`src/rtl/opti_in_stage.sv`:
```
// Input conditioning and pacing stage ahead of the SOS filter: buffers samples in a FIFO,
// applies rounded headroom shift with saturation, and issues them as paced single-cycle pulses.
module opti_in_stage #(
  parameter int DEPTH     = 8,
  parameter int ISSUE_GAP = 4
) (
  input  logic                     clk,
  input  logic                     rst_n,
  input  logic [23:0]              s_data,
  input  logic                     s_valid,
  output logic                     s_ready,
  input  logic [1:0]               shift,
  input  logic                     en,
  input  logic                     clear_sat,
  output logic [23:0]              data_out,
  output logic                     data_valid_out,
  output logic [$clog2(DEPTH):0]   fifo_level,
  output logic                     sat_flag
);

  localparam int AW = $clog2(DEPTH);
  localparam int GW = (ISSUE_GAP > 1) ? $clog2(ISSUE_GAP) : 1;
  localparam logic [GW-1:0]     GAP_LOAD = GW'(ISSUE_GAP - 1);
  localparam logic [AW:0]       FULL_CNT = (AW + 1)'(DEPTH);
  localparam logic signed [24:0] SAT_MAX = 25'sd4194303;
  localparam logic signed [24:0] SAT_MIN = -25'sd4194304;

  logic [23:0]   r_mem [DEPTH];
  logic [AW-1:0] r_wr_ptr;
  logic [AW-1:0] r_rd_ptr;
  logic [AW:0]   r_count;
  logic [GW-1:0] r_gap;
  logic [23:0]   r_data_out;
  logic          r_valid;
  logic          r_sat;

  logic signed [24:0] w_ext;
  logic signed [24:0] w_round;
  logic signed [24:0] w_sum;
  logic signed [24:0] w_t;
  logic               w_sat_hi;
  logic               w_sat_lo;
  logic [23:0]        w_cond;
  logic               w_push;
  logic               w_empty;
  logic               w_issue;

  // 25-bit intermediate so the rounding add cannot overflow before the shift.
  // NOTE: every always_comb output gets a default first so no latch can be inferred.
  always_comb begin
    w_round = '0;
    case (shift)
      2'd1:    w_round = 25'sd1;
      2'd2:    w_round = 25'sd2;
      2'd3:    w_round = 25'sd4;
      default: w_round = '0;
    endcase
    w_ext    = {s_data[23], s_data};
    w_sum    = w_ext + w_round;
    w_t      = w_sum >>> shift;
    w_sat_hi = (w_t > SAT_MAX);
    w_sat_lo = (w_t < SAT_MIN);
    if (w_sat_hi)      w_cond = SAT_MAX[23:0];
    else if (w_sat_lo) w_cond = SAT_MIN[23:0];
    else               w_cond = w_t[23:0];
  end

  assign s_ready = (r_count != FULL_CNT);
  assign w_empty = (r_count == '0);
  assign w_push  = s_valid && s_ready;
  assign w_issue = en && !w_empty && (r_gap == '0);

  // NOTE: sample storage has no reset; the pointers and count alone define what is valid.
  always_ff @(posedge clk) begin
    if (w_push) r_mem[r_wr_ptr] <= w_cond;
  end

  // NOTE: sequential state uses non-blocking assignments only.
  always_ff @(posedge clk or negedge rst_n) begin
    if (!rst_n) begin
      r_wr_ptr <= '0;
      r_rd_ptr <= '0;
      r_count  <= '0;
    end else begin
      if (w_push)  r_wr_ptr <= r_wr_ptr + 1'b1;
      if (w_issue) r_rd_ptr <= r_rd_ptr + 1'b1;
      case ({w_push, w_issue})
        2'b10:   r_count <= r_count + 1'b1;
        2'b01:   r_count <= r_count - 1'b1;
        default: r_count <= r_count;
      endcase
    end
  end

  // Gap counter keeps running down while en is low, so a late enable issues at once.
  always_ff @(posedge clk or negedge rst_n) begin
    if (!rst_n) begin
      r_gap      <= '0;
      r_data_out <= '0;
      r_valid    <= 1'b0;
    end else begin
      r_valid <= w_issue;
      if (w_issue) begin
        r_data_out <= r_mem[r_rd_ptr];
        r_gap      <= GAP_LOAD;
      end else if (r_gap != '0) begin
        r_gap <= r_gap - 1'b1;
      end
    end
  end

  // Set dominates clear when both happen on the same edge.
  always_ff @(posedge clk or negedge rst_n) begin
    if (!rst_n) begin
      r_sat <= 1'b0;
    end else if (w_push && (w_sat_hi || w_sat_lo)) begin
      r_sat <= 1'b1;
    end else if (clear_sat) begin
      r_sat <= 1'b0;
    end
  end

  assign data_out       = r_data_out;
  assign data_valid_out = r_valid;
  assign fifo_level     = r_count;
  assign sat_flag       = r_sat;

endmodule

```
`config.mk`:
```
export PLATFORM = ihp-sg13g2
export DESIGN_NAME = opti_in_stage
export DESIGN_NICKNAME = d
export VERILOG_FILES = /design/src/rtl/opti_in_stage.sv
export SDC_FILE = /design/constraint.sdc
export NUM_CORES = 1
export LEC_CHECK = 0
export BUFFER_PORTS_ARGS = -buffer_cell sg13g2_buf_4
export CORE_ASPECT_RATIO = 0.7
export CORE_MARGIN = 20
export CORE_UTILIZATION = 40
export CTS_CLUSTER_SIZE = 7
export DETAILED_ROUTE_END_ITERATION = 16
export GPL_TIMING_DRIVEN = 0
export RECOVER_POWER = 50
export SYNTH_ARGS = -nofsm -noshare
export SYNTH_HDL_FRONTEND = slang
export SYNTH_SLANG_ARGS = --single-unit
```
`constraint.sdc`:
```
create_clock -name clk -period 2.7 [get_ports clk]
set_clock_uncertainty 0.05 [all_clocks]
set_input_delay 0.675 -clock clk [delete_from_list [all_inputs] [get_ports clk]]
set_output_delay 0.675 -clock clk [all_outputs]
set_load 0.01 [all_outputs]
```
==> implementation parameters, run 1 <==
Parameter                              Value

Status
  Run status ... finished clean

STA
  Fin. Hold Viols ... 0
  RSZ-0062 raised after global routing ... no
  Share of the clock period used by the worst path ... 94.4%
  TNS Setup ... 0 ns
  Clock period minus worst slack ... 2.55 ns
  Number of max-fanout violations in the final report ... 0
  Number of pins exceeding their max-slew limit in the final report ... 0
  Worst-case headroom to the max-slew limit ... 76.4%
  Achievable clock frequency ... 392 MHz
  Final setup margin ... 0.151 ns
  Number of failing setup endpoints in the final timing report ... 0
  Worst Tran Pin Value ... 0.590 ns

Layout
  Finished Layout Cells ... 1,546
  Final nets ... 1,578
  Fraction of final layout cells with drive strength greater than 1 ... 8.67%
  Area growth from synthesis to layout ... 19.5%
  Inserted Diodes ... 0
  Final Util ... 49.3%

Global routing
  GR Overflow Total ... 0
  Wire length of the first global-routing pass ... 75,000 um
  Largest net degree at the start of global routing ... 9
  Total GRT Usage ... 8.68%
  Antenna violations before repair ... 0
  Vias in the first global route ... 10.1k

Setup path
  Critical path fanouts, max ... 8
  Required time of the worst setup path ... 2.79 ns
  CP startpoint ... shift[0]
  Worst setup SP type ... input pin
  Data arrival at the endpoint of the critical path ... 2.63 ns
  Element type at the critical path end ... register
  Startpoint of the most critical register-to-register path ... r_rd_ptr[0]
  FF-to-FF path depth ... 8
  Type of the worst setup path ... in -> reg

Clock tree
  CTS clk-pin slew, worst paths ... 0.02 ns
  Root Buffer Master ... buf_16
  Number of clock sinks ... 222
  TritonCTS buffer count ... 41
  CTS tree ... built
  Clock Path Buffers ... 3
  H-tree level count ... 3
  Latest clock arrival within the worst-skew pair ... 0.25 ns

Floorplanning
  Top-level port count ... 62
  Die X ... 318 um
  Core region area ... 52,500 um^2
  Number of well taps ... 0
  Starting density of the core ... 41.3%
  Vertical extent of the die ... 235 um
  Die outline area ... 74,700 um^2
  Number of placement rows ... 50

Detailed routing
  Via density per instance ... 6.32
  Total wire length ... 49,800 um
  DR DRC count ... 0
  Wire length on Metal4 ... 1020 um
  Routed Metal3 length ... 26,100 um
  Routed vias ... 9,777
  Number of design-rule violations left by the first detailed-router iteration ... 528
  Average wire per cell in the routed design ... 32.2 um
  ANT nets after route ... 0
  Wire length on Metal2 ... 22,600 um
  Detailed-routing iteration count for the pre-antenna-repair pass ... 5

Place
  Count of input and output buffers ... 38
  Worst setup slack before clock tree synthesis ... -0.194 ns
  Placed cell count ... 1,502
  Global placer's final weighted congestion ... 0.491
  Hpwl dp ... 39,200 um

Pwr
  Clock network fraction of design power ... 23.0%
  Switch share ... 24.8%
  Worst vdd ir ... 0.0174 V
  Leakage power summed over all cells ... 1.82 uW
  Sequential Power Share ... 49.6%
  Internal power consumption ... 10,600 uW
  Comb pwr share ... 27.4%
  Switching Power ... 3520 uW
  PD cells ... 547 nW/um^2

Synthesis
  Summed instance area of the synthesized netlist ... 21,700 um^2
  Distinct cell type count after synthesis ... 40
  Synthesized flop and latch total ... 222
  Cell type with the largest total area after synthesis ... dfrbpq_1
  Synthesized area per cell ... 18.1 um^2
  Top post-synthesis cells by area ... dfrbpq_1, mux4_1, o21ai_1
  Warnings from Yosys ... 1
  Portion of synthesized cell area occupied by the leading cell type ... 50.2%
  Post-synthesis cell count ... 1,199
  Sequential cell area fraction in the yosys report ... 50.2%

Flow run
  Max-cap violation count ... 0

Hold path
  Worst min path class ... reg -> reg
  Origin of the worst min-delay path ... r_gap[0]
  Cell depth of the worst hold path ... 1
==> registers in the layout, summed over array words and instances, names as in the netlist <==
signal          count
r_mem             184
data_out           24
fifo_level          4
r_rd_ptr            3
r_wr_ptr            3
r_gap               2
data_valid_out      1
sat_flag            1
==> area by class of cell <==
type	count	area (um^2)
clock inverters	1	7.26
fillers	3019	26600
flip-flops and latches	222	10900
clock buffers	41	1860
multi-input cells	828	9300
repair buffers	122	1060
inverters	20	118
tie cells	184	1340
plain buffers	128	1340
==> placed cells by master (no fill, tap or decap), types with 35 or more instances in the layout <==
master    synthesis  layout
mux2_1           49      49
dfrbpq_1        222     222
o21ai_1         151     151
nor2_1           89      89
buf_1            54     165
mux4_1           46      46
a21oi_1         103     104
buf_4            33      36
nor2b_1          35      35
buf_16            0      41
nand2_1         153     151
tiehi             1     184
==> metrics by stage <==
step                      area [um^2]  total power, uW  hold WS (ns)
final                           25900            14200         0.213
after global routing            25900            14800         0.222
after floorplan                 23000             9620         0.187
after detailed placement        24200            11000         0.203
after global placement          23600            10800         0.197
after CTS                       26000            14300         0.210
==> cell families after synthesis <==
logic type,count (synthesis),synth area share (%)
flops,222,50.2
compound gates,298,13.3
simple gates,419,16.3
xor+xnor,15,1.00
other cells,1,0.0335
mux,96,12.3
buf+inv,148,6.88
==> path summary, 6_finish.rpt <==
path	endpoint	slack [ns]
worst max-delay path	r_mem[1][7]	0.15
worst min-delay path	r_gap[0]	0.21
worst max register to register	data_out[19]	0.30
worst min register to register	r_gap[0]	0.21
max in group asynchronous	fifo_level[2]	1.08
min in group asynchronous	r_wr_ptr[1]	0.96
==> cells in the mapped netlist (all sizes together) <==
master and number:
a21o 12, a21oi 107, a221oi 17, a22oi 11
and2 12, and3 9, and4 1, buf 128
dfrbpq 222, inv 20, mux2 50, mux4 46
nand2 156, nand2b 22, nand3 26, nand3b 2
nand4 23, nor2 89, nor2b 35, nor3 20
nor4 7, o21ai 151, or2 10, or3 5
or4 2, tiehi 1, xnor2 11, xor2 4
==> routing by layer <==
layer / global-route usage (%) / vias up / share of wire (%)
Metal5: 0 / - / 0.066
Metal4: 0.0288 / 9 / 2.0
Metal3: 16.6 / 242 / 52
Metal2: 18.1 / 4599 / 45
Metal1: - / 4927 / -
==> timing repair <==
item | 4_1_cts | 5_1_grt
gates resized for setup | 0 | 2
hold buffers | 0 | 0
setup endpoints to repair | 0 | 61
setup buffers | 0 | 2
==> worst max-delay path: stages <==
cell	delay [ns]
buf_2	0.10
buf_2	0.12
buf_1	0.21
buf_1	0.19
buf_1	0.25
buf_1	0.16
buf_1	0.22
a21oi_1	0.12
a221oi_1	0.18
or3_2	0.17
buf_2	0.13
mux2_1	0.11
==> power by group through the flow <==
stage	clock (uW)	combinational [uW]	sequential, uW
floorplan	0	2720	6910
global placement	0	3730	7020
detailed placement	0	3940	7060
CTS	3270	3970	7040
global route	3390	4260	7130
finish	3260	3880	7030
Power figures use the tool's default switching activity.
==> inputs of run 2 (changes only) <==
--- a/config.mk
+++ b/config.mk
@@ -8,10 +8,11 @@
 export BUFFER_PORTS_ARGS = -buffer_cell sg13g2_buf_4
 export CORE_ASPECT_RATIO = 0.7
 export CORE_MARGIN = 20
-export CORE_UTILIZATION = 40
+export CORE_UTILIZATION = 50
 export CTS_CLUSTER_SIZE = 7
 export DETAILED_ROUTE_END_ITERATION = 16
 export GPL_TIMING_DRIVEN = 0
+export PLACE_DENSITY = 0.69
 export RECOVER_POWER = 50
 export SYNTH_ARGS = -nofsm -noshare
 export SYNTH_HDL_FRONTEND = slang
==> implementation parameters, run 2 (synthesized netlist as in run 1, its figures left out) <==
Parameter                              Value

Pwr
  Worst vdd ir ... 0.00587 V
  PD cells ... 539 nW/um^2
  Leakage power summed over all cells ... 1.20 uW

STA
  Worst Tran Pin Value ... 0.548 ns
  Number of failing setup endpoints in the final timing report ... 0
  Achievable clock frequency ... 383 MHz
  Share of the clock period used by the worst path ... 96.7%
  Fin. Hold Viols ... 0
  Number of pins exceeding their max-slew limit in the final report ... 0
  RSZ-0062 raised after global routing ... no
  Number of max-fanout violations in the final report ... 0
  Clock period minus worst slack ... 2.61 ns
  Final setup margin ... 0.0881 ns
  Worst-case headroom to the max-slew limit ... 78.1%
  TNS Setup ... 0 ns

Global routing
  Vias in the first global route ... 10.2k
  Wire length of the first global-routing pass ... 75,400 um
  Antenna violations before repair ... 0
  Total GRT Usage ... 10.5%
  Largest net degree at the start of global routing ... 9
  GR Overflow Total ... 0

Flow run
  Max-cap violation count ... 0

Layout
  Footprint of the flip-flops and latches ... 10,900 um^2
  Total non-filler cell area in the finished layout ... 25,700 um^2
  Final Util ... 60.7%
  Most common cell after layout, fill and taps aside ... dfrbpq_1
  Most used cells in the layout excluding fill and tap cells ... dfrbpq_1, tiehi, buf_1
  Inserted Diodes ... 0
  Finished Layout Cells ... 1,545
  Final nets ... 1,577
  Area taken by multi-input logic gates ... 9300 um^2
  # fillers ... 2,160
  Flip-flop count of the largest register after layout ... 184
  Area growth from synthesis to layout ... 18.5%
  Reg with most FFs ... r_mem
  Fraction of final layout cells with drive strength greater than 1 ... 8.67%

Setup path
  Required time of the worst setup path ... 2.78 ns
  Element type at the critical path end ... register
  Type of the worst setup path ... in -> reg
  Critical path fanouts, max ... 8
  Data arrival at the endpoint of the critical path ... 2.69 ns
  Worst setup SP type ... input pin

Detailed routing
  Via density per instance ... 6.29
  ANT nets after route ... 0
  Detailed-routing iteration count for the pre-antenna-repair pass ... 5
  Total wire length ... 49,300 um
  DR DRC count ... 0
  Average wire per cell in the routed design ... 31.9 um
  Number of design-rule violations left by the first detailed-router iteration ... 540
  Routed vias ... 9,715

Place
  Hpwl dp ... 38,800 um
  Placed cell count ... 1,501
  Global placer's final weighted congestion ... 0.525
  Count of input and output buffers ... 38
  Worst setup slack before clock tree synthesis ... -0.240 ns
  Placed cell area ... 24,100 um^2

Floorplanning
  Top-level port count ... 62
  Vertical extent of the die ... 214 um
  Die X ... 289 um
  Core region area ... 42,300 um^2
  Number of well taps ... 0
  Starting density of the core ... 51.3%
  Die outline area ... 61,900 um^2
  Number of placement rows ... 45

Clock tree
  Number of clock sinks ... 222
  Number of buffers inserted for hold repair after clock tree synthesis ... 0
  Root Buffer Master ... buf_8
  TritonCTS buffer count ... 41
  Latest clock arrival within the worst-skew pair ... 0.28 ns
  Clock Path Buffers ... 3
  CTS clk-pin slew, worst paths ... 0.02 ns
  CTS tree ... built
  H-tree level count ... 3

Hold path
  Worst min path class ... reg -> reg

Status
  Run status ... finished clean
run 2: cell types whose count changed in the layout (fill, tap and decap cells not counted):
cell     previous run  this run
buf_1             165       163
buf_16             41        32
buf_2              25        26
buf_4              36        37
buf_8              11        19
nand2_1           151       152
nand2_2             5         4
run 2: layout make-up:
type | instances | share of cell area, %
clock inverters | 1 | 0.0283
multi-input cells | 828 | 36.2
tie cells | 184 | 5.20
inverters | 20 | 0.459
flip-flops and latches | 222 | 42.3
repair buffers | 121 | 4.03
clock buffers | 41 | 6.48
plain buffers | 128 | 5.24
run 2: worst max-delay path: stages:
cell and delay, ns:
buf_2 0.09, buf_2 0.10, buf_1 0.22, buf_1 0.23
buf_2 0.23, buf_2 0.13, buf_1 0.21, o21ai_1 0.14
and3_1 0.12, nor4_2 0.36, a21oi_1 0.17
run 2: through the flow:
| step | hold slack (ns) | power, uW |
|---|---|---|
| after floorplan | 0.187 | 9620 |
| after global placement | 0.200 | 10700 |
| after detailed placement | 0.212 | 11000 |
| after CTS | 0.211 | 14000 |
| after global routing | 0.229 | 14400 |
| final | 0.209 | 13800 |
run 2: repair_timing:
item,CTS,global route
endpoints found under the setup margin,0,88
resized for setup,0,2
setup buffers,0,2
run 2: path summary, 6_finish.rpt:
check                             from            to  slack (ns)  cells after the start
setup / recovery              shift[0]  r_mem[7][12]        0.09                     11
hold / removal                r_gap[0]      r_gap[0]        0.21                      1
setup reg to reg           r_rd_ptr[0]  data_out[20]        0.38                      8
hold reg to reg               r_gap[0]      r_gap[0]        0.21                      1
max in group asynchronous        rst_n   data_out[1]        1.10                      4
min in group asynchronous        rst_n  data_out[21]        0.64                      1
run 2: power by group:
part	internal (uW)	switching [uW]
clock	1960	986
sequential	6520	499
combinational	1910	1950
run 2: layer usage:
layer | global-route usage (%) | vias to the layer above | wire [um]
Metal1 | - | 4929 | -
Metal2 | 22.4 | 4594 | 22400
Metal3 | 19.6 | 188 | 25600
Metal4 | 0.270 | 4 | 1180
Metal5 | 0.0827 | - | 110
==> inputs of run 3 (changes only) <==
==> constraint.sdc (replaced) <==
create_clock -name clk -period 2.7 [get_ports clk]
set_clock_uncertainty 0.05 [all_clocks]
set_input_delay 0.27 -clock clk [delete_from_list [all_inputs] [get_ports clk]]
set_output_delay 0.27 -clock clk [all_outputs]
set_load 0.01 [all_outputs]
==> implementation parameters, run 3 (synthesized netlist as in run 1, its figures left out) <==
Parameter                              Value

Detailed routing
  Average wire per cell in the routed design ... 31.9 um
  Routed Metal3 length ... 25,600 um
  Wire length on Metal2 ... 22,100 um
  DR DRC count ... 0
  ANT nets after route ... 0
  Routed vias ... 9,718
  Number of design-rule violations left by the first detailed-router iteration ... 563
  Wire length on Metal4 ... 1340 um
  Total wire length ... 49,200 um
  Detailed-routing iteration count for the pre-antenna-repair pass ... 5
  Via density per instance ... 6.30

Setup path
  Buffers & Inverters on Critical Path ... 6
  Slowest CP cell ... nor3_2
  FF-to-FF path depth ... 8
  Element type at the critical path end ... register
  Slowest stage delay, CP ... 0.35 ns
  Startpoint of the most critical register-to-register path ... r_rd_ptr[0]
  Critical path fanouts, max ... 8
  Most Frequent Cell on Critical Path ... buf_1
  Required time of the worst setup path ... 2.79 ns
  Data arrival at the endpoint of the critical path ... 2.58 ns
  Worst setup SP type ... input pin
  Worst R2R Setup Slack ... 0.38 ns
  Levels on crit path ... 12
  Critical register-to-register path endpoint ... data_out[20]
  Dominant delay contributor by cell family on the critical path ... buffers and inverters
  Type of the worst setup path ... in -> reg
  Worst path cell trace ... buf_8 > buf_1 > nand4_1 > nor3_2 > nand4_1 > buf_1 > a21oi_1 > buf_8 > buf_1 > a221oi_1 > buf_4 > o21ai_1

Clock tree
  CTS clk-pin slew, worst paths ... 0.02 ns
  TritonCTS buffer count ... 41
  Root Buffer Master ... buf_8
  Number of clock sinks ... 222
  Setup repair bufs after CTS ... 0
  CTS tree ... built
  H-tree level count ... 3
  Clock Path Buffers ... 3
  Count of instances resized after the clock tree is built ... 0
  Latest clock arrival within the worst-skew pair ... 0.28 ns
  Number of buffers inserted for hold repair after clock tree synthesis ... 0

STA
  Fin. Hold Viols ... 0
  Clock period minus worst slack ... 2.49 ns
  Worst Tran Pin Value ... 0.600 ns
  Worst-case headroom to the max-slew limit ... 76.1%
  Number of max-fanout violations in the final report ... 0
  Number of failing setup endpoints in the final timing report ... 0
  Number of pins exceeding their max-slew limit in the final report ... 0
  Achievable clock frequency ... 402 MHz
  Final setup margin ... 0.210 ns
  TNS Setup ... 0 ns
  Worst hold margin ... 0.0996 ns
  Share of the clock period used by the worst path ... 92.2%
  RSZ-0062 raised after global routing ... no

Global routing
  Largest net degree at the start of global routing ... 9
  Vias in the first global route ... 10.2k
  Total GRT Usage ... 10.5%
  GR Overflow Total ... 0
  Wire length of the first global-routing pass ... 75,400 um
  Antenna violations before repair ... 0

Flow run
  Max-cap violation count ... 0

Floorplanning
  Number of well taps ... 0
  Vertical extent of the die ... 214 um
  Top-level port count ... 62
  Starting density of the core ... 51.3%
  Die X ... 289 um
  Die outline area ... 61,900 um^2
  Number of placement rows ... 45
  Core region area ... 42,300 um^2

Layout
  Most common cell after layout, fill and taps aside ... dfrbpq_1
  Inserted Diodes ... 0
  Total non-filler cell area in the finished layout ... 25,600 um^2
  Reg with most FFs ... r_mem
  Footprint of the flip-flops and latches ... 10,900 um^2
  Final nets ... 1,575
  Flip-flop count of the largest register after layout ... 184
  Area growth from synthesis to layout ... 18.0%
  Fraction of final layout cells with drive strength greater than 1 ... 7.71%
  Most used cells in the layout excluding fill and tap cells ... dfrbpq_1, tiehi, buf_1
  Area taken by multi-input logic gates ... 9280 um^2
  # fillers ... 2,175

Place
  Placed cell area ... 24,100 um^2
  Worst setup slack before clock tree synthesis ... 0.165 ns
  Hpwl dp ... 38,800 um
  Global placer's final weighted congestion ... 0.525
  Count of input and output buffers ... 38

Hold path
  Cell depth of the worst hold path ... 2
  Worst min-delay path endpoint ... sat_flag
  Origin of the worst min-delay path ... clear_sat
  Worst min path class ... in -> reg

Pwr
  Overall Power ... 13,800 uW
  Worst vdd ir ... 0.00622 V
  PD cells ... 540 nW/um^2
  Leakage power summed over all cells ... 1.21 uW

Status
  Run status ... finished clean
## run 3: worst max-delay path by stage
stage	endpoint	slack, ns	from
floorplan	r_mem[4][9]	1.0	s_data[8]
detailed placement	r_mem[2][14]	0.17	s_data[8]
finish	r_mem[6][10]	0.21	s_data[8]
global placement	r_mem[4][14]	0.55	s_data[8]
global route	r_mem[0][17]	0.11	s_data[8]
CTS	r_mem[4][19]	0.43	fifo_level[1]
## run 3: power by group
part	switching [uW]	internal [uW]	total [uW]
combinational	1950	1900	3840
sequential	494	6520	7020
clock	987	1960	2950
total	3430	10400	13800
## run 3: per-stage QoR
step	util, %	std cells
6_report	60.5	1543
5_1_grt	60.5	1543
4_1_cts	61.0	1543
3_5_place_dp	57.1	1501
3_3_place_gp	55.7	1420
2_1_floorplan	-	1382
## run 3: cell type report
class / instances / area share, %
Multi-Input combinational cell: 828 / 36.3
Buffer: 128 / 5.05
Clock inverter: 1 / 0.0284
Inverter: 20 / 0.461
Clock buffer: 41 / 6.50
Tie cell: 184 / 5.22
Timing Repair Buffer: 119 / 3.92
Sequential cell: 222 / 42.5
## run 3: metal layers
layer / global-route usage [%] / part of all wire [%] / up-vias
Metal1: - / - / 4930
Metal2: 22.4 / 45 / 4568
Metal3: 19.6 / 52 / 211
Metal4: 0.270 / 2.7 / 9
Metal5: 0.0827 / 0.36 / -
